The PDK used here is ASAP7 with modified .lib files: the timing, capacitance and power values were changed, while the .lef, .gds and wire RC files are unchanged. All results below are for the modified .lib, and differ from what the original PDK gives.

[config.mk]
export PLATFORM = asap7
export DESIGN_NAME = acc_sched_flat
export DESIGN_NICKNAME = d
export VERILOG_FILES = /design/src/rtl/acc_sched_if.sv /design/src/rtl/acc_sched.sv /design/src/flat_wrapper.sv
export SDC_FILE = /design/constraint.sdc
export NUM_CORES = 1
export LEC_CHECK = 0
export BUFFER_PORTS_ARGS = -buffer_cell BUFx2_ASAP7_75t_R
export CAP_MARGIN = 0
export CORE_UTILIZATION = 30
export CORNER = TC
export CTS_CLUSTER_DIAMETER = 40
export DETAILED_ROUTE_END_ITERATION = 6
export PLACE_DENSITY = 0.56
export SLEW_MARGIN = 20
export SYNTH_ARGS = -nofsm -noshare
export SYNTH_HDL_FRONTEND = slang
export SYNTH_SLANG_ARGS = --single-unit
export TC_NLDM_LIB_FILES = /design/modified/asap7sc7p5t_AO_RVT_TT_nldm_211120.lib /design/modified/asap7sc7p5t_INVBUF_RVT_TT_nldm_220122.lib /design/modified/asap7sc7p5t_OA_RVT_TT_nldm_211120.lib /design/modified/asap7sc7p5t_SIMPLE_RVT_TT_nldm_211120.lib /design/modified/asap7sc7p5t_SEQ_RVT_TT_nldm_220123.lib
[constraint.sdc]
# times in ps, capacitances in fF
create_clock -name clk -period 800 [get_ports clk]
set_input_delay 40 -clock clk [delete_from_list [all_inputs] [get_ports clk]]
set_output_delay 40 -clock clk [all_outputs]
set_load 1 [all_outputs]
[src/rtl/acc_sched_if.sv]
// Control bundle between the PE array, the accumulator running-sum register
// and the output-row writeback for the acc_sched sequencer.
// slave modport: the sequencer side. master modport: the driving environment.
interface acc_sched_if #(
    parameter int CH_W  = 10,
    parameter int ROW_W = 6
);
    // job control
    logic             start_i;
    logic [CH_W-1:0]  cin_num_i;
    logic [ROW_W-1:0] row_num_i;
    logic             busy_o;
    logic             done_o;

    // beat admission from the PE array
    logic             in_valid_i;
    logic             in_ready_o;
    logic [CH_W-1:0]  ch_idx_o;

    // running-sum register strobes
    logic             acc_vld_o;
    logic             acc_first_o;
    logic             acc_last_o;

    // finished-row handoff to writeback
    logic             row_valid_o;
    logic             row_ready_i;
    logic [ROW_W-1:0] row_idx_o;

    // stall statistics
    logic [31:0]      perf_stall_o;

    modport slave (
        input  start_i, cin_num_i, row_num_i, in_valid_i, row_ready_i,
        output busy_o, done_o, in_ready_o, ch_idx_o,
               acc_vld_o, acc_first_o, acc_last_o,
               row_valid_o, row_idx_o, perf_stall_o
    );

    modport master (
        output start_i, cin_num_i, row_num_i, in_valid_i, row_ready_i,
        input  busy_o, done_o, in_ready_o, ch_idx_o,
               acc_vld_o, acc_first_o, acc_last_o,
               row_valid_o, row_idx_o, perf_stall_o
    );
endinterface

[src/rtl/acc_sched.sv]
// acc_sched: control-only sequencer for the 3-stage row-partial accumulator.
// Admits one beat per input channel for each output row, tracks every beat
// through the fixed 3-cycle accumulator with a tag shift register, drives the
// running-sum first/last/valid strobes and hands finished rows to writeback.
// Optional feature: define ACC_SCHED_PERF_EN to enable the stall counter on
// perf_stall_o; otherwise perf_stall_o is tied to zero.
module acc_sched #(
    parameter int CH_W     = 10,
    parameter int ROW_W    = 6,
    parameter int PIPE_LAT = 3
) (
    input  logic         clk,
    input  logic         rst_n,
    acc_sched_if.slave   bus
);

    // The tag pipe below is hand-built for exactly three stages.
    generate
        if (PIPE_LAT != 3) begin : g_bad_pipe_lat
            $error("acc_sched supports PIPE_LAT == 3 only");
        end
    endgenerate

    typedef enum logic [1:0] {
        IDLE  = 2'd0,
        RUN   = 2'd1,
        DRAIN = 2'd2,
        WB    = 2'd3
    } state_t;

    state_t           state;
    state_t           next_state;

    logic [CH_W-1:0]  cin_num;
    logic [ROW_W-1:0] row_num;
    logic [CH_W-1:0]  ch_idx;
    logic [ROW_W-1:0] row_idx;
    logic             in_ready_q;
    logic             done_q;
    logic             row_valid;
    logic             busy;

    logic             vld_p0, first_p0, last_p0;
    logic             vld_p1, first_p1, last_p1;
    logic             vld_p2, first_p2, last_p2;

    logic             counts_ok;
    logic             start_ok;
    logic             start_zero;
    logic             beat_hs;
    logic             beat_first;
    logic             beat_last;
    logic             row_hs;
    logic             row_last;

    assign counts_ok  = (bus.cin_num_i != '0) && (bus.row_num_i != '0);
    assign start_ok   = (state == IDLE) && bus.start_i && counts_ok;
    assign start_zero = (state == IDLE) && bus.start_i && !counts_ok;
    // in_ready_q is only ever set while in RUN, so it qualifies the handshake alone
    assign beat_hs    = in_ready_q && bus.in_valid_i;
    assign beat_first = (ch_idx == '0);
    assign beat_last  = (ch_idx == cin_num - CH_W'(1));
    assign row_hs     = (state == WB) && bus.row_ready_i;
    assign row_last   = (row_idx == row_num - ROW_W'(1));

    // Next-state selection and state-decoded outputs.
    always_comb begin
        next_state = state;
        row_valid  = 1'b0;
        busy       = 1'b1;
        unique case (state)
            IDLE: begin
                busy = 1'b0;
                if (start_ok) next_state = RUN;
            end
            RUN: begin
                if (beat_hs && beat_last) next_state = DRAIN;
            end
            DRAIN: begin
                if (vld_p2 && last_p2) next_state = WB;
            end
            WB: begin
                row_valid = 1'b1;
                if (row_hs) next_state = row_last ? IDLE : RUN;
            end
            default: next_state = IDLE;
        endcase
    end

    // State register.
    always_ff @(posedge clk or negedge rst_n) begin
        if (!rst_n) state <= IDLE;
        else        state <= next_state;
    end

    // Registered ready and done strobes. The first RUN cycle of a job is the
    // count-latch cycle, so ready rises one cycle later; re-entry from WB is
    // ready immediately.
    always_ff @(posedge clk or negedge rst_n) begin
        if (!rst_n) begin
            in_ready_q <= 1'b0;
            done_q     <= 1'b0;
        end else begin
            in_ready_q <= (next_state == RUN) && (state != IDLE);
            done_q     <= start_zero || (row_hs && row_last);
        end
    end

    // Job counts and channel/row indices.
    always_ff @(posedge clk or negedge rst_n) begin
        if (!rst_n) begin
            cin_num <= '0;
            row_num <= '0;
            ch_idx  <= '0;
            row_idx <= '0;
        end else begin
            if (start_ok) begin
                cin_num <= bus.cin_num_i;
                row_num <= bus.row_num_i;
                ch_idx  <= '0;
                row_idx <= '0;
            end else begin
                if (beat_hs) ch_idx <= beat_last ? '0 : ch_idx + CH_W'(1);
                if (row_hs && !row_last) row_idx <= row_idx + ROW_W'(1);
            end
        end
    end

    // Tag pipe mirroring the accumulator: stage p0 -> p1 -> p2 (output).
    always_ff @(posedge clk or negedge rst_n) begin
        if (!rst_n) begin
            vld_p0 <= 1'b0; first_p0 <= 1'b0; last_p0 <= 1'b0;
            vld_p1 <= 1'b0; first_p1 <= 1'b0; last_p1 <= 1'b0;
            vld_p2 <= 1'b0; first_p2 <= 1'b0; last_p2 <= 1'b0;
        end else begin
            // stage 1: tag of the beat accepted this cycle, or an empty slot
            vld_p0   <= beat_hs;
            first_p0 <= beat_hs && beat_first;
            last_p0  <= beat_hs && beat_last;
            // stage 2
            vld_p1   <= vld_p0;
            first_p1 <= first_p0;
            last_p1  <= last_p0;
            // stage 3: aligned with the accumulator output
            vld_p2   <= vld_p1;
            first_p2 <= first_p1;
            last_p2  <= last_p1;
        end
    end

`ifdef ACC_SCHED_PERF_EN
    logic [31:0] perf_cnt;
    logic        stall_cyc;

    function automatic logic [31:0] sat_inc32(input logic [31:0] v);
        return (v == 32'hFFFF_FFFF) ? v : v + 32'd1;
    endfunction

    assign stall_cyc = ((state == RUN) && !bus.in_valid_i) ||
                       ((state == WB)  && !bus.row_ready_i);

    // Stall counter: cleared by an accepted start, frozen outside RUN/WB stalls.
    always_ff @(posedge clk or negedge rst_n) begin
        if (!rst_n)         perf_cnt <= '0;
        else if (start_ok)  perf_cnt <= '0;
        else if (stall_cyc) perf_cnt <= sat_inc32(perf_cnt);
    end

    assign bus.perf_stall_o = perf_cnt;
`else
    assign bus.perf_stall_o = '0;
`endif

    assign bus.in_ready_o  = in_ready_q;
    assign bus.acc_vld_o   = vld_p2;
    assign bus.acc_first_o = first_p2;
    assign bus.acc_last_o  = last_p2;
    assign bus.row_valid_o = row_valid;
    assign bus.row_idx_o   = row_idx;
    assign bus.ch_idx_o    = ch_idx;
    assign bus.busy_o      = busy;
    assign bus.done_o      = done_q;

endmodule

[src/flat_wrapper.sv]
// flat-port wrapper written by rule: the top's interface ports become plain ports
module acc_sched_flat 
#(
    parameter int CH_W     = 10,
    parameter int ROW_W    = 6,
    parameter int PIPE_LAT = 3
)
  (clk, rst_n, bus_start_i, bus_cin_num_i, bus_row_num_i, bus_in_valid_i, bus_row_ready_i, bus_busy_o, bus_done_o, bus_in_ready_o, bus_ch_idx_o, bus_acc_vld_o, bus_acc_first_o, bus_acc_last_o, bus_row_valid_o, bus_row_idx_o, bus_perf_stall_o);
  acc_sched_if #(.CH_W(CH_W), .ROW_W(ROW_W)) bus_i ();
  input  logic clk;
  input  logic rst_n;
  input wire logic [$bits(bus_i.start_i)-1:0] bus_start_i;
  input wire logic [$bits(bus_i.cin_num_i)-1:0] bus_cin_num_i;
  input wire logic [$bits(bus_i.row_num_i)-1:0] bus_row_num_i;
  input wire logic [$bits(bus_i.in_valid_i)-1:0] bus_in_valid_i;
  input wire logic [$bits(bus_i.row_ready_i)-1:0] bus_row_ready_i;
  output wire logic [$bits(bus_i.busy_o)-1:0] bus_busy_o;
  output wire logic [$bits(bus_i.done_o)-1:0] bus_done_o;
  output wire logic [$bits(bus_i.in_ready_o)-1:0] bus_in_ready_o;
  output wire logic [$bits(bus_i.ch_idx_o)-1:0] bus_ch_idx_o;
  output wire logic [$bits(bus_i.acc_vld_o)-1:0] bus_acc_vld_o;
  output wire logic [$bits(bus_i.acc_first_o)-1:0] bus_acc_first_o;
  output wire logic [$bits(bus_i.acc_last_o)-1:0] bus_acc_last_o;
  output wire logic [$bits(bus_i.row_valid_o)-1:0] bus_row_valid_o;
  output wire logic [$bits(bus_i.row_idx_o)-1:0] bus_row_idx_o;
  output wire logic [$bits(bus_i.perf_stall_o)-1:0] bus_perf_stall_o;
  assign bus_i.start_i = bus_start_i;
  assign bus_i.cin_num_i = bus_cin_num_i;
  assign bus_i.row_num_i = bus_row_num_i;
  assign bus_i.in_valid_i = bus_in_valid_i;
  assign bus_i.row_ready_i = bus_row_ready_i;
  assign bus_busy_o = bus_i.busy_o;
  assign bus_done_o = bus_i.done_o;
  assign bus_in_ready_o = bus_i.in_ready_o;
  assign bus_ch_idx_o = bus_i.ch_idx_o;
  assign bus_acc_vld_o = bus_i.acc_vld_o;
  assign bus_acc_first_o = bus_i.acc_first_o;
  assign bus_acc_last_o = bus_i.acc_last_o;
  assign bus_row_valid_o = bus_i.row_valid_o;
  assign bus_row_idx_o = bus_i.row_idx_o;
  assign bus_perf_stall_o = bus_i.perf_stall_o;
  acc_sched #(.CH_W(CH_W), .ROW_W(ROW_W), .PIPE_LAT(PIPE_LAT)) u_core (.clk(clk), .rst_n(rst_n), .bus(bus_i));
endmodule
[asap7_excerpts/config.mk]
# From asap7/config.mk (excerpt)
# A value set with ?= is a default, which the design's own settings replace.
export DONT_USE_CELLS          = *x1p*_ASAP7* *xp*_ASAP7*
export DONT_USE_CELLS          += SDF* ICG*
export IO_PLACER_H             ?= M4
export IO_PLACER_V             ?= M5
export PLACE_DENSITY ?= 0.60
export MIN_ROUTING_LAYER       ?= M2
export MIN_CLK_ROUTING_LAYER   ?= M4
export MAX_ROUTING_LAYER       ?= M7
[asap7_excerpts/tech.lef]
# From asap7/lef/asap7_tech_1x_201209.lef (excerpt)
LAYER M1
  TYPE ROUTING ;
  DIRECTION VERTICAL ;
  PITCH 0.036 ;
  WIDTH 0.018 ;
END M1
LAYER M2
  TYPE ROUTING ;
  DIRECTION HORIZONTAL ;
  WIDTH 0.018 ;
  PITCH 0.045 0.036 ;
END M2
LAYER M3
  TYPE ROUTING ;
  DIRECTION VERTICAL ;
  PITCH 0.036 ;
  WIDTH 0.018 ;
END M3
LAYER M4
  TYPE ROUTING ;
  DIRECTION HORIZONTAL ;
  PITCH 0.048 ;
  WIDTH 0.024 ;
END M4
LAYER M5
  TYPE ROUTING ;
  DIRECTION VERTICAL ;
  PITCH 0.048 ;
  WIDTH 0.024 ;
END M5
LAYER M6
  TYPE ROUTING ;
  DIRECTION HORIZONTAL ;
  PITCH 0.064 ;
  WIDTH 0.032 ;
END M6
LAYER M7
  TYPE ROUTING ;
  DIRECTION VERTICAL ;
  PITCH 0.064 ;
  WIDTH 0.032 ;
  TYPE ROUTING ;
  DIRECTION VERTICAL ;
END M7
# From asap7/lef/asap7sc7p5t_28_R_1x_220121a.lef (excerpt)
SITE asap7sc7p5t
  CLASS CORE ;
  SIZE 0.054 BY 0.270 ;
END asap7sc7p5t
[asap7_excerpts/setRC.tcl]
# From asap7/setRC.tcl (excerpt)
# kohm/um and fF/um, for estimates until the routed wires are extracted.
set_layer_rc -layer M2 -resistance 4.62311E-02 -capacitance 1.84542E-01
set_layer_rc -layer M3 -resistance 3.63251E-02 -capacitance 1.53955E-01
set_layer_rc -layer M4 -resistance 2.03083E-02 -capacitance 1.89434E-01
set_layer_rc -layer M5 -resistance 1.93005E-02 -capacitance 1.71593E-01
set_layer_rc -layer M6 -resistance 1.18619E-02 -capacitance 1.76146E-01
set_layer_rc -layer M7 -resistance 1.25311E-02 -capacitance 1.47030E-01
set_wire_rc -signal -resistance 3.23151E-02 -capacitance 1.73323E-01
set_wire_rc -clock -resistance 5.13971E-02 -capacitance 1.44549E-01
[asap7_excerpts/modified/cells.lib]
/* Modified .lib (not the original ASAP7 values) */
/* Excerpt of the modified library that the flow read. Cells: for some kinds of gate, the type with
   the most total area after synthesis of run 1. Some cells of the worst setup path after layout of
   run 1 are included. Some of that path's arcs have their delay table, with only the index points
   near the path's slews and loads. Where several tables fit an arc's edges, the slowest sets its
   delay; tables that set no delay on this path are left out. The other tables are samples, cut to
   their first index points. Units and nominal conditions, the same in each file, are given once.
   Everything else is left out. */
/* /design/modified/asap7sc7p5t_AO_RVT_TT_nldm_211120.lib (modified) */
library (asap7sc7p5t_AO_RVT_TT_nldm_211120) {
  delay_model : table_lookup;
  capacitive_load_unit (1,ff);
  leakage_power_unit : "1pW";
  time_unit : "1ps";
  voltage_unit : "1V";
  nom_voltage : 0.7;
  lu_table_template (delay_template_7x7_x1) {
    variable_1 : input_net_transition;
    variable_2 : total_output_net_capacitance;
  }
  cell (AO21x1_ASAP7_75t_R) {
    area : 0.08748;
    leakage_power () {
      value : 90.9998;
    }
    pin (Y) {
      direction : output;
      function : "(A1 * A2) + (B)";
      timing () {
        related_pin : "A1";
        timing_sense : positive_unate;
        timing_type : combinational;
        cell_rise (delay_template_7x7_x1) {
          index_1 ("5, 10");
          index_2 ("0.72, 1.44");
          values ( \
            "20.3625, 24.3591", \
            "21.7155, 25.7102" \
          );
        }
      }
    }
    pin (A1) {
      direction : input;
      capacitance : 0.550465;
    }
    pin (A2) {
      direction : input;
      capacitance : 0.56432;
    }
    pin (B) {
      direction : input;
      capacitance : 0.56503;
    }
  }
}
/* /design/modified/asap7sc7p5t_INVBUF_RVT_TT_nldm_220122.lib (modified) */
library (asap7sc7p5t_INVBUF_RVT_TT_nldm_211120) {
  lu_table_template (delay_template_7x7_x1) {
    variable_1 : input_net_transition;
    variable_2 : total_output_net_capacitance;
  }
  power_lut_template (power_template_7x7_x1) {
    variable_1 : input_transition_time;
    variable_2 : total_output_net_capacitance;
  }
  cell (BUFx2_ASAP7_75t_R) {
    area : 0.0729;
    leakage_power () {
      value : 121.419;
    }
    pin (Y) {
      direction : output;
      function : "A";
      timing () {
        related_pin : "A";
        timing_sense : positive_unate;
        timing_type : combinational;
        cell_rise (delay_template_7x7_x1) {
          index_1 ("5, 10, 20");
          index_2 ("1.44, 2.88");
          values ( \
            "17.8247, 21.3145", \
            "19.6957, 23.1122", \
            "23.096, 26.5356" \
          );
        }
      }
      internal_power () {
        related_pin : "A";
        rise_power (power_template_7x7_x1) {
          index_1 ("5, 10, 20");
          index_2 ("1.44, 2.88");
          values ( \
            "0.184221, 0.19303", \
            "0.180357, 0.188435", \
            "0.172315, 0.177472" \
          );
        }
      }
    }
    pin (A) {
      direction : input;
      capacitance : 0.45948;
    }
  }
  cell (INVx1_ASAP7_75t_R) {
    area : 0.04374;
    leakage_power () {
      value : 31.2069;
    }
    pin (Y) {
      direction : output;
      function : "!A";
      timing () {
        related_pin : "A";
        timing_sense : negative_unate;
        timing_type : combinational;
        cell_rise (delay_template_7x7_x1) {
          index_1 ("5, 10, 20");
          index_2 ("0.72, 1.44, 2.88");
          values ( \
            "10.637, 15.1555, 23.9863", \
            "13.397, 17.8885, 26.6619", \
            "17.8535, 23.5136, 32.5935" \
          );
        }
      }
    }
    pin (A) {
      direction : input;
      capacitance : 0.812106;
    }
  }
}
/* /design/modified/asap7sc7p5t_OA_RVT_TT_nldm_211120.lib (modified) */
library (asap7sc7p5t_OA_RVT_TT_nldm_211120) {
  lu_table_template (delay_template_7x7_x1) {
    variable_1 : input_net_transition;
    variable_2 : total_output_net_capacitance;
  }
  cell (OA211x2_ASAP7_75t_R) {
    area : 0.11664;
    pin (Y) {
      direction : output;
      function : "(A1 * B * C) + (A2 * B * C)";
      timing () {
        related_pin : "A2";
        timing_sense : positive_unate;
        timing_type : combinational;
        cell_fall (delay_template_7x7_x1) {
          index_1 ("160, 320");
          index_2 ("1.44, 2.88");
          values ( \
            "108.926, 115.987", \
            "143.727, 151.309" \
          );
        }
      }
      timing () {
        related_pin : "C";
        timing_sense : positive_unate;
        timing_type : combinational;
        when : "(A1 * !A2 * B)";
        cell_fall (delay_template_7x7_x1) {
          index_1 ("20, 40");
          index_2 ("11.52, 23.04, 46.08");
          values ( \
            "101.083, 132.412, 192.641", \
            "113.271, 144.625, 204.856" \
          );
        }
      }
    }
    pin (A1) {
      direction : input;
      capacitance : 0.619877;
    }
    pin (A2) {
      direction : input;
      capacitance : 0.656473;
    }
    pin (B) {
      direction : input;
      capacitance : 0.500141;
    }
    pin (C) {
      direction : input;
      capacitance : 0.513657;
    }
  }
  cell (OA21x2_ASAP7_75t_R) {
    area : 0.10206;
    pin (Y) {
      direction : output;
      function : "(A1 * B) + (A2 * B)";
      timing () {
        related_pin : "A2";
        timing_sense : positive_unate;
        timing_type : combinational;
        cell_fall (delay_template_7x7_x1) {
          index_1 ("10, 20, 40");
          index_2 ("1.44, 2.88");
          values ( \
            "39.9294, 45.4379", \
            "44.9388, 50.4453", \
            "54.5084, 60.0467" \
          );
        }
      }
    }
    pin (A1) {
      direction : input;
      capacitance : 0.704449;
    }
    pin (A2) {
      direction : input;
      capacitance : 0.742812;
    }
    pin (B) {
      direction : input;
      capacitance : 0.727271;
    }
  }
  cell (OA31x2_ASAP7_75t_R) {
    area : 0.2187;
    leakage_power () {
      value : 126.141;
    }
    pin (Y) {
      direction : output;
      function : "(A1 * B1) + (A2 * B1) + (A3 * B1)";
    }
    pin (A1) {
      direction : input;
      capacitance : 1.11983;
    }
    pin (A2) {
      direction : input;
      capacitance : 1.12562;
    }
    pin (A3) {
      direction : input;
      capacitance : 1.35082;
    }
    pin (B1) {
      direction : input;
      capacitance : 0.637286;
    }
  }
}
/* /design/modified/asap7sc7p5t_SIMPLE_RVT_TT_nldm_211120.lib (modified) */
library (asap7sc7p5t_SIMPLE_RVT_TT_nldm_211120) {
  lu_table_template (delay_template_7x7_x1) {
    variable_1 : input_net_transition;
    variable_2 : total_output_net_capacitance;
  }
  power_lut_template (power_template_7x7_x1) {
    variable_1 : input_transition_time;
    variable_2 : total_output_net_capacitance;
  }
  cell (AND3x1_ASAP7_75t_R) {
    area : 0.08748;
    leakage_power () {
      value : 79.6004;
    }
    pin (Y) {
      direction : output;
      function : "(A * B * C)";
      timing () {
        related_pin : "C";
        timing_sense : positive_unate;
        timing_type : combinational;
        cell_fall (delay_template_7x7_x1) {
          index_1 ("40, 80");
          index_2 ("1.44, 2.88, 5.76");
          values ( \
            "44.3132, 52.1138, 66.7624", \
            "56.1838, 64.023, 78.7148" \
          );
        }
      }
    }
    pin (A) {
      direction : input;
      capacitance : 0.595653;
    }
    pin (B) {
      direction : input;
      capacitance : 0.558545;
    }
    pin (C) {
      direction : input;
      capacitance : 0.557813;
    }
  }
  cell (NAND2x1_ASAP7_75t_R) {
    area : 0.08748;
    leakage_power () {
      value : 47.4425;
    }
    pin (Y) {
      direction : output;
      function : "(!A) + (!B)";
      timing () {
        related_pin : "A";
        timing_sense : negative_unate;
        timing_type : combinational;
        cell_rise (delay_template_7x7_x1) {
          index_1 ("5, 10");
          index_2 ("0.72, 1.44, 2.88");
          values ( \
            "10.5846, 13.6081, 19.5053", \
            "12.3343, 15.4571, 21.3345" \
          );
        }
      }
    }
    pin (A) {
      direction : input;
      capacitance : 1.22783;
    }
    pin (B) {
      direction : input;
      capacitance : 1.22801;
    }
  }
  cell (NOR2x1_ASAP7_75t_R) {
    area : 0.08748;
    leakage_power () {
      value : 73.8565;
    }
    pin (Y) {
      direction : output;
      function : "(!A * !B)";
      timing () {
        related_pin : "A";
        timing_sense : negative_unate;
        timing_type : combinational;
        cell_rise (delay_template_7x7_x1) {
          index_1 ("5, 10, 20");
          index_2 ("0.72, 1.44");
          values ( \
            "10.1608, 13.2324", \
            "11.8069, 14.9027", \
            "14.4205, 17.8654" \
          );
        }
      }
    }
    pin (A) {
      direction : input;
      capacitance : 1.1015;
    }
    pin (B) {
      direction : input;
      capacitance : 1.1189;
    }
  }
  cell (OR3x1_ASAP7_75t_R) {
    area : 0.08748;
    leakage_power () {
      value : 82.9807;
    }
    pin (Y) {
      direction : output;
      function : "(A) + (B) + (C)";
      timing () {
        related_pin : "A";
        timing_sense : positive_unate;
        timing_type : combinational;
        cell_rise (delay_template_7x7_x1) {
          index_1 ("5, 10, 20");
          index_2 ("0.72, 1.44, 2.88");
          values ( \
            "12.6395, 15.5467, 21.0717", \
            "14.2314, 17.1332, 22.6668", \
            "16.9626, 19.8714, 25.4112" \
          );
        }
      }
    }
    pin (A) {
      direction : input;
      capacitance : 0.573764;
    }
    pin (B) {
      direction : input;
      capacitance : 0.53647;
    }
    pin (C) {
      direction : input;
      capacitance : 0.536748;
    }
  }
  cell (TIEHIx1_ASAP7_75t_R) {
    area : 0.04374;
    leakage_power () {
      value : 0.780381;
    }
    pin (H) {
      direction : output;
      function : "1";
    }
  }
  cell (XNOR2x2_ASAP7_75t_R) {
    area : 0.16038;
    leakage_power () {
      value : 163.211;
    }
    pin (Y) {
      direction : output;
      function : "(A * B) + (!A * !B)";
      timing () {
        related_pin : "A";
        timing_sense : positive_unate;
        timing_type : combinational;
        when : "B";
        cell_rise (delay_template_7x7_x1) {
          index_1 ("5, 10, 20");
          index_2 ("1.44, 2.88, 5.76");
          values ( \
            "27.0364, 31.5991, 39.4349", \
            "28.4619, 33.024, 40.8613", \
            "31.2375, 35.7845, 43.5927" \
          );
        }
      }
      internal_power () {
        related_pin : "B";
        when : "!A";
        rise_power (power_template_7x7_x1) {
          index_1 ("5, 10");
          index_2 ("1.44, 2.88");
          values ( \
            "0.386856, 0.393048", \
            "0.383728, 0.389664" \
          );
        }
      }
    }
    pin (A) {
      direction : input;
      capacitance : 1.07965;
    }
    pin (B) {
      direction : input;
      capacitance : 1.04379;
    }
  }
}
/* /design/modified/asap7sc7p5t_SEQ_RVT_TT_nldm_220123.lib (modified) */
library (asap7sc7p5t_SEQ_RVT_TT_nldm_220123) {
  lu_table_template (delay_template_7x7) {
    variable_1 : input_net_transition;
    variable_2 : total_output_net_capacitance;
  }
  power_lut_template (passive_power_template_7x1) {
    variable_1 : input_transition_time;
  }
  cell (DFFASRHQNx1_ASAP7_75t_R) {
    area : 0.37908;
    leakage_power () {
      value : 213.531;
    }
    pin (QN) {
      direction : output;
      function : "IQN";
      timing () {
        related_pin : "CLK";
        timing_sense : non_unate;
        timing_type : rising_edge;
        cell_fall (delay_template_7x7) {
          index_1 ("20, 40");
          index_2 ("2.88, 5.76, 11.52");
          values ( \
            "80.9829, 96.0262, 120.242", \
            "87.3308, 102.379, 126.612" \
          );
        }
      }
    }
    pin (CLK) {
      direction : input;
      capacitance : 0.606398;
      internal_power () {
        when : "(!D * !RESETN * !SETN * !QN)";
        rise_power (passive_power_template_7x1) {
          index_1 ("5, 10");
          values ( \
            "0.19225, 0.190158" \
          );
        }
      }
    }
    pin (D) {
      direction : input;
      capacitance : 0.735799;
    }
    pin (RESETN) {
      direction : input;
      capacitance : 0.969125;
    }
    pin (SETN) {
      direction : input;
      capacitance : 1.41408;
    }
    ff (IQN,IQNN) {
      clear : "!SETN";
      clocked_on : "CLK";
      next_state : "!D";
      preset : "!RESETN";
    }
  }
}
(results with the modified .lib)
* Use of the excerpt's cells after synthesis of run 1
** Cells by type
- DFFASRHQNx1 :: count 45, area 17.059 um^2
- BUFx2 :: count 45, area 3.280 um^2
- XNOR2x2 :: count 13, area 2.085 um^2
- AO21x1 :: count 20, area 1.750 um^2
- INVx1 :: count 38, area 1.662 um^2
- AND3x1 :: count 16, area 1.400 um^2
- NOR2x1 :: count 15, area 1.312 um^2
- OR3x1 :: count 14, area 1.225 um^2
- OA31x2 :: count 5, area 1.094 um^2
- OA21x2 :: count 10, area 1.021 um^2
- NAND2x1 :: count 8, area 0.700 um^2
- OA211x2 :: count 5, area 0.583 um^2
- TIEHIx1 :: count 1, area 0.044 um^2
- other types (23) :: count 77, area 9.200 um^2
- all cells :: count 312, area 42.413 um^2

* Worst setup path after layout of run 1, arc by arc
Extracted parasitics: loads include the wires, and delays are computed at the effective capacitance, not at the whole load.
** Start of the path
- Path type :: flip-flop to flip-flop
- Launch clock arrival :: 62.6 ps
** Arcs
- DFFASRHQNx1 :: pins CLK->QN, edge in and out rise->fall, input wire delay 0.0 ps, input transition 34.5 ps, fanout 6, output load 5.00 fF, cell delay 96.3 ps
- AND3x1 :: pins C->Y, edge in and out fall->fall, input wire delay 0.3 ps, input transition 61.1 ps, fanout 4, output load 3.06 fF, cell delay 59.1 ps
- OA211x2 :: pins C->Y, edge in and out fall->fall, input wire delay 0.5 ps, input transition 39.0 ps, fanout 27, output load 26.42 fF, cell delay 151.3 ps
- OA211x2 :: pins A2->Y, edge in and out fall->fall, input wire delay 2.9 ps, input transition 164.6 ps, fanout 1, output load 0.84 fF, cell delay 107.0 ps
- OA21x2 :: pins A2->Y, edge in and out fall->fall, input wire delay 0.1 ps, input transition 27.1 ps, fanout 1, output load 0.86 fF, cell delay 46.1 ps
** End of the path
- Data arrival time :: 526.2 ps
- Required time :: 858.3 ps
- Slack :: 332.0 ps

(results with the modified .lib)
==> flow_summary.ini, run 1 <==
[outcome]
status = finished, final reports clean

[finish]
drive_above_1_share = 0.321
multi_input_area_sq_um = 19.6
final_nets = 419
diodes = 0
nFillCells = 703
final_cell_area_sq_um = 49.0
regArea_sq_um = 17.1
synthToLayoutAreaGrowth_pct = 15.6

[logic_synthesis]
ys.flop_type = DFFASRHQNx1
synthCells = 312
synth.top_cells.by_area = DFFASRHQNx1, BUFx2, XNOR2x2
synth_async_sr_flop_share = 1.00
synth.distinct_cells = 36
synth_top_area_cell = DFFASRHQNx1
syn_area_per_cell_sq_um = 0.136
synth-seq-area-share = 0.402
synth_area_sq_um = 42.4
synth_top_area_frac = 0.402
synth-seq-cells = 45
ys_warn_count = 1

[routing]
drt_iter0_markers = 53
routed_wl_um = 832
drc = 0
via_count = 2878
wl_per_cell_um = 1.72
viasPerCell = 5.93
firstDrtPassIters = 6
ant_nets = 0

[worst_setup_path]
reg2reg_from = u_core.state[1]
required_ps = 858
cp-endpoint = u_core.bus.ch_idx_o[1]
crit_type = flop to flop
critPathCaptureType = flop
rrSetupSlack_ps = 332
reg2reg_to = u_core.bus.ch_idx_o[1]
cp-start-kind = flop
cp.arrival_ps = 526
reg2reg_depth = 4
cp-startpoint = u_core.state[1]
crit_fanout = 27

[clock_tree]
clockBufferDepth = 2
h-tree-depth = 2
clock-sinks = 45
cts_tree = done
clock_latency_ps = 64
root_buffer = BUFx4
cts_buffers = 5
clk_pin_slew_ps = 34

[timing]
max_freq_mhz = 2140
worst_slew_pin_slew_ps = 203
rsz0062_at_grt = no
fin_skew_ps = 5.23
hold_viol = 0
final.min_clock_period_ps = 468
slew_headroom = 0.366
slew_violations = 0
setup_tns_ps = 0
setup_viol = 0
post-route-period-util = 0.585

[place]
portBuffers = 43
hpwl_um = 644
place_area_sq_um = 47.5
gp_congestion = 0.532

[global_routing]
grt_usage = 0.0540
grt_max_degree = 46
first_global_vias = 2716
grt_overflow = 0
grt_first_pass_wirelength_um = 1350

[worst_hold_path]
hp-class = input pin to flop
hold_depth = 2

[job]
timing.max_cap.violations = 0

[floorplanning]
core_sq_um = 137
start_util = 0.309
die-area_sq_um = 193
die_x_um = 13.9
io_pins = 76
rows = 43
die_h_um = 13.9

[power_and_ir_drop]
powerDensity_nw_per_um2 = 2600
p_leak_nw = 28.4
vdd_drop_max_mv = 0.830
## layout by cell type, fill, tap and decap left out, types with 6 or more instances in the layout
master / Yosys / routed
AND2x2: 11 / 11
AND3x1: 16 / 16
AO21x1: 20 / 20
BUFx2: 45 / 53
DFFASRHQNx1: 45 / 45
INVx1: 38 / 38
NAND2x1: 8 / 8
NOR2x1: 15 / 15
OA21x2: 10 / 10
OAI21x1: 7 / 7
OR2x2: 6 / 6
OR3x1: 14 / 14
OR4x1: 7 / 7
TIEHIx1: 1 / 45
TIELOx1: 1 / 32
XNOR2x2: 13 / 13
XOR2x2: 7 / 7
## synthesized netlist by cell type, types with 2 or more instances
cell type	n
INVx1	38
DFFASRHQNx1	45
NOR3x1	4
OR5x1	4
XNOR2x2	13
XOR2x2	7
AND5x1	3
AO21x1	20
NAND2x1	8
OA31x2	5
AOI211x1	2
AND2x2	11
AOI21x1	2
AND3x1	16
BUFx3	2
AND4x2	3
OR4x1	7
OA211x2	5
NOR2x1	15
AO32x1	2
OR2x2	6
BUFx6f	3
BUFx2	45
OAI21x1	7
AND4x1	5
AND3x4	2
OR3x1	14
OA21x2	10
## state kept, by name, summed over array words and instances, names as in the netlist, 2 cells and up
name                  count
u_core.bus.ch_idx_o      10
u_core.bus.row_idx_o      6
u_core.cin_num           10
u_core.row_num            6
u_core.state              2
## repair_timing
action	in CTS	in global routing
hold buffers	10	0
setup endpoints to repair	0	0
gates resized for setup	0	0
hold endpoints to repair	10	0
setup buffers	0	0
## routing by layer
metal / vias to the layer above / GRT usage / wire [um]
M7: - / 0 / 0
M6: 0 / 0 / 0
M5: 0 / 0.0169 / 26
M4: 36 / 0.0201 / 69
M3: 153 / 0.0986 / 378
M2: 1587 / 0.130 / 357
M1: 1102 / - / -
## final cells by class
class,instances,area share
Clock buffer,5,0.0104
Clock inverter,3,0.00535
Inverter,39,0.0354
Multi-Input combinational cell,176,0.401
Sequential cell,45,0.348
Tap cell,86,0.0511
Tie cell,77,0.0687
Timing Repair Buffer,54,0.0806
## per-stage QoR
stage	util	power, mW	hold slack (ps)	worst slack (ps)	std cells
after floorplan	-	0.0777	16.3	390	387
after global placement	0.346	0.0851	60.1	346	467
after detailed placement	0.346	0.0854	60.5	339	467
after CTS	0.357	0.129	7.64	333	485
after global routing	0.357	0.133	5.85	314	485
final	0.357	0.127	8.75	332	485
## critical path, cell delays in order (launching register included)
cell and delay [ps]:
DFFASRHQNx1 96, AND3x1 59, OA211x2 151, OA211x2 107, OA21x2 46
## power breakdown
group          switching (mW)  internal (mW)  leakage [nW]
Sequential            0.00842         0.0394          5.85
Combinational          0.0178         0.0190          21.8
Clock                  0.0289         0.0138         0.718
Total                  0.0552         0.0722          28.4
## cell families (layout without fill, tap and decap cells)
group,Yosys count,count (layout),synth area share
XOR/XNOR,21,21,0.0798
other,2,77,0.00206
AO/OA/AOI/OAI,56,56,0.155
buffers and inverters,89,101,0.133
flip-flops,45,45,0.402
AND/OR/NAND/NOR,99,99,0.229
## how the worst min path moves through the flow
| stage | slack (ps) | end | start |
|---|---|---|---|
| 5_1_grt | 6 | u_core.cin_num[6] | bus_cin_num_i[6] |
| 3_5_place_dp | 61 | u_core.last_p1 | u_core.last_p0 |
| 2_1_floorplan | 16 | u_core.bus.acc_first_o | rst_n |
| 6_report | 9 | u_core.cin_num[6] | bus_cin_num_i[6] |
| 3_3_place_gp | 60 | u_core.bus.acc_first_o | u_core.first_p1 |
| 4_1_cts | 8 | u_core.cin_num[6] | bus_cin_num_i[6] |
Power figures use the tool's default switching activity.
==> inputs of run 2 (changes only) <==
Settings changed: ABC_AREA from default to 1, PLACE_DENSITY 0.56 to 0.55.
Clock period 800 ps to 440 ps, I/O delays scaled along.
(results with the modified .lib)
==> flow_summary.ini, run 2 <==
[logic_synthesis]
synth-seq-area-share = 0.352
synth-seq-cells = 45
syn_area_per_cell_sq_um = 0.128
synthTopCellsByCount = NOR2x1, DFFASRHQNx1, BUFx2
synth.distinct_cells = 39
synthCells = 379
synth.most_common_cell = NOR2x1
synth.top_cells.by_area = DFFASRHQNx1, NOR2x1, NAND2x1
synth_area_sq_um = 48.4
ys_warn_count = 1
ys.flop_type = DFFASRHQNx1
synth_top_area_cell = DFFASRHQNx1
synth_top_area_frac = 0.352
synth_async_sr_flop_share = 1.00

[clock_tree]
clock_latency_ps = 63
root_buffer = BUFx4
h-tree-depth = 2
hold_buffers = 37
postCtsSetupRepairBufs = 0
post_cts_resized = 0
cts_buffers = 5
clockBufferDepth = 2
cts_tree = done
clk_pin_slew_ps = 33
clock-sinks = 45

[worst_hold_path]
hp-class = input pin to asynchronous set/reset pin

[global_routing]
grt_overflow = 0
grt_max_degree = 39
grt_usage = 0.0536
grt_first_pass_wirelength_um = 1470
first_global_vias = 3106

[finish]
final_cell_mix = BUFx2, NOR2x1, DFFASRHQNx1, TIEHIx1
drive_above_1_share = 0.305
diodes = 0
synthToLayoutAreaGrowth_pct = 18.7
final_nets = 519
final_common_cell = BUFx2

[power_and_ir_drop]
switchingPower_uw = 301
clkPwrFrac = 0.142
p_sw_frac = 0.510
p_leak_nw = 30.6
powerDensity_nw_per_um2 = 10300
vdd_drop_max_mv = 2.22
power_frac_seq = 0.295
intPower_uw = 289
power_frac_comb = 0.562
total_power_uw = 591

[floorplanning]
die_h_um = 14.7
die-area_sq_um = 216
start_util = 0.308
io_pins = 76
core_sq_um = 157
rows = 46
die_x_um = 14.7

[timing]
hold_viol = 0
worst_slew_pin_slew_ps = 116
rsz0062_at_grt = no
fin_ws_ps = 22.2
setup_tns_ps = 0
slew_violations = 0
whs_ps = 1.32
fin_skew_ps = 5.35
final.min_clock_period_ps = 418
max_freq_mhz = 2390
slew_headroom = 0.637
setup_viol = 0
post-route-period-util = 0.950

[place]
portBuffers = 43
hpwl_um = 721
gp_congestion = 0.525
pre_cts_slack_ps = 29.7

[worst_setup_path]
cp.arrival_ps = 462
cp_top_family = simple AND/OR/NAND/NOR gates
required_ps = 484
critPathCaptureType = flop
crit_type = flop to flop
critPathBufInv = 1
cp-start-kind = flop
cpPeakStageDelay_ps = 108
critPathSlowestCell = DFFASRHQNx1
timing.critical_path.mode_cell = NOR2x1
crit_fanout = 4
worstPathCellList = INVx8, OR4x1, NOR2x1, NOR3x1, NOR2x1, NAND2x1, OR4x2, AOI21x1, AND2x4

[routing]
via_count = 3294
viasPerCell = 5.57
ant_nets = 0
drt_iter0_markers = 64
routed_wl_um = 918
wl_per_cell_um = 1.55
firstDrtPassIters = 3
drc = 0

[job]
timing.max_cap.violations = 0

[outcome]
status = finished, final reports clean
run 2: cell types whose count changed in the layout (fill, tap and decap cells not counted), sizes merged, moves of 6 or more:
cell,before,now
XNOR2,14,5
INV,42,51
AOI21,2,24
NOR3,4,10
OA21,10,1
AND3,18,5
BUF,59,98
NAND2,8,46
NOR2,15,54
run 2: final cells by class:
type | count | area, sq um
sequential | 45 | 17.1
inverter | 49 | 2.38
multi-input combinational | 228 | 24.2
clock inverter | 2 | 0.160
fill | 813 | 99.5
tap | 92 | 2.68
tie | 77 | 3.37
clock buffer | 6 | 0.714
timing repair buffer | 92 | 6.93
run 2: worst paths after layout:
kind / startpoint / to / slack, ps / cells after the start
max in group asynchronous: rst_n / u_core.bus.ch_idx_o[8] / 347 / 5
worst min-delay path: rst_n / u_core.bus.acc_first_o / 1 / 4
worst max-delay path: u_core.cin_num[4] / u_core.state[1] / 22 / 9
worst max register to register: u_core.cin_num[4] / u_core.state[1] / 22 / 9
min in group clk: bus_row_ready_i / u_core.bus.done_o / 6 / 3
worst min register to register: u_core.first_p1 / u_core.bus.acc_first_o / 59 / 1
run 2: cell families (layout without fill, tap and decap cells):
family                 count (synthesis)  in the layout  share of synthesized area
AND/OR/NAND/NOR                      163            163                      0.339
buffers and inverters                104            149                      0.146
AO/OA/AOI/OAI                         50             50                      0.111
flip-flops                            45             45                      0.352
XOR/XNOR                              15             15                     0.0497
other                                  2             77                    0.00181
run 2: stage by stage:
stage               instance area [sq um]  utilization  std cells
finish                               57.5        0.366        591
floorplan                            51.7            -        454
global route                         57.5        0.366        591
global placement                     53.8        0.343        545
CTS                                  57.4        0.366        590
detailed placement                   53.8        0.343        545
run 2: worst reg2reg max path, stage by stage (launching register included):
cell and delay [ps]:
DFFASRHQNx1 108, INVx8 26, OR4x1 62, NOR2x1 26, NOR3x1 22, NOR2x1 22
NAND2x1 17, OR4x2 50, AOI21x1 28, AND2x4 39
run 2: power by group through the flow:
stage          Sequential [mW]  Clock [mW]  Combinational [mW]
3_3_place_gp             0.177           0               0.325
2_1_floorplan            0.142           0               0.337
3_5_place_dp             0.178           0               0.328
5_1_grt                  0.178      0.0895               0.352
4_1_cts                  0.175      0.0854               0.334
6_report                 0.174      0.0842               0.332
run 2: layer usage:
metal	GRT usage	part of all wire	wire length, um	vias up
M3	0.109	0.48	442	133
M2	0.120	0.42	381	1808
M7	0	0	0	-
M1	-	-	-	1310
M5	0.0171	0.041	38	0
M6	0	0	0	0
M4	0.0141	0.060	55	43
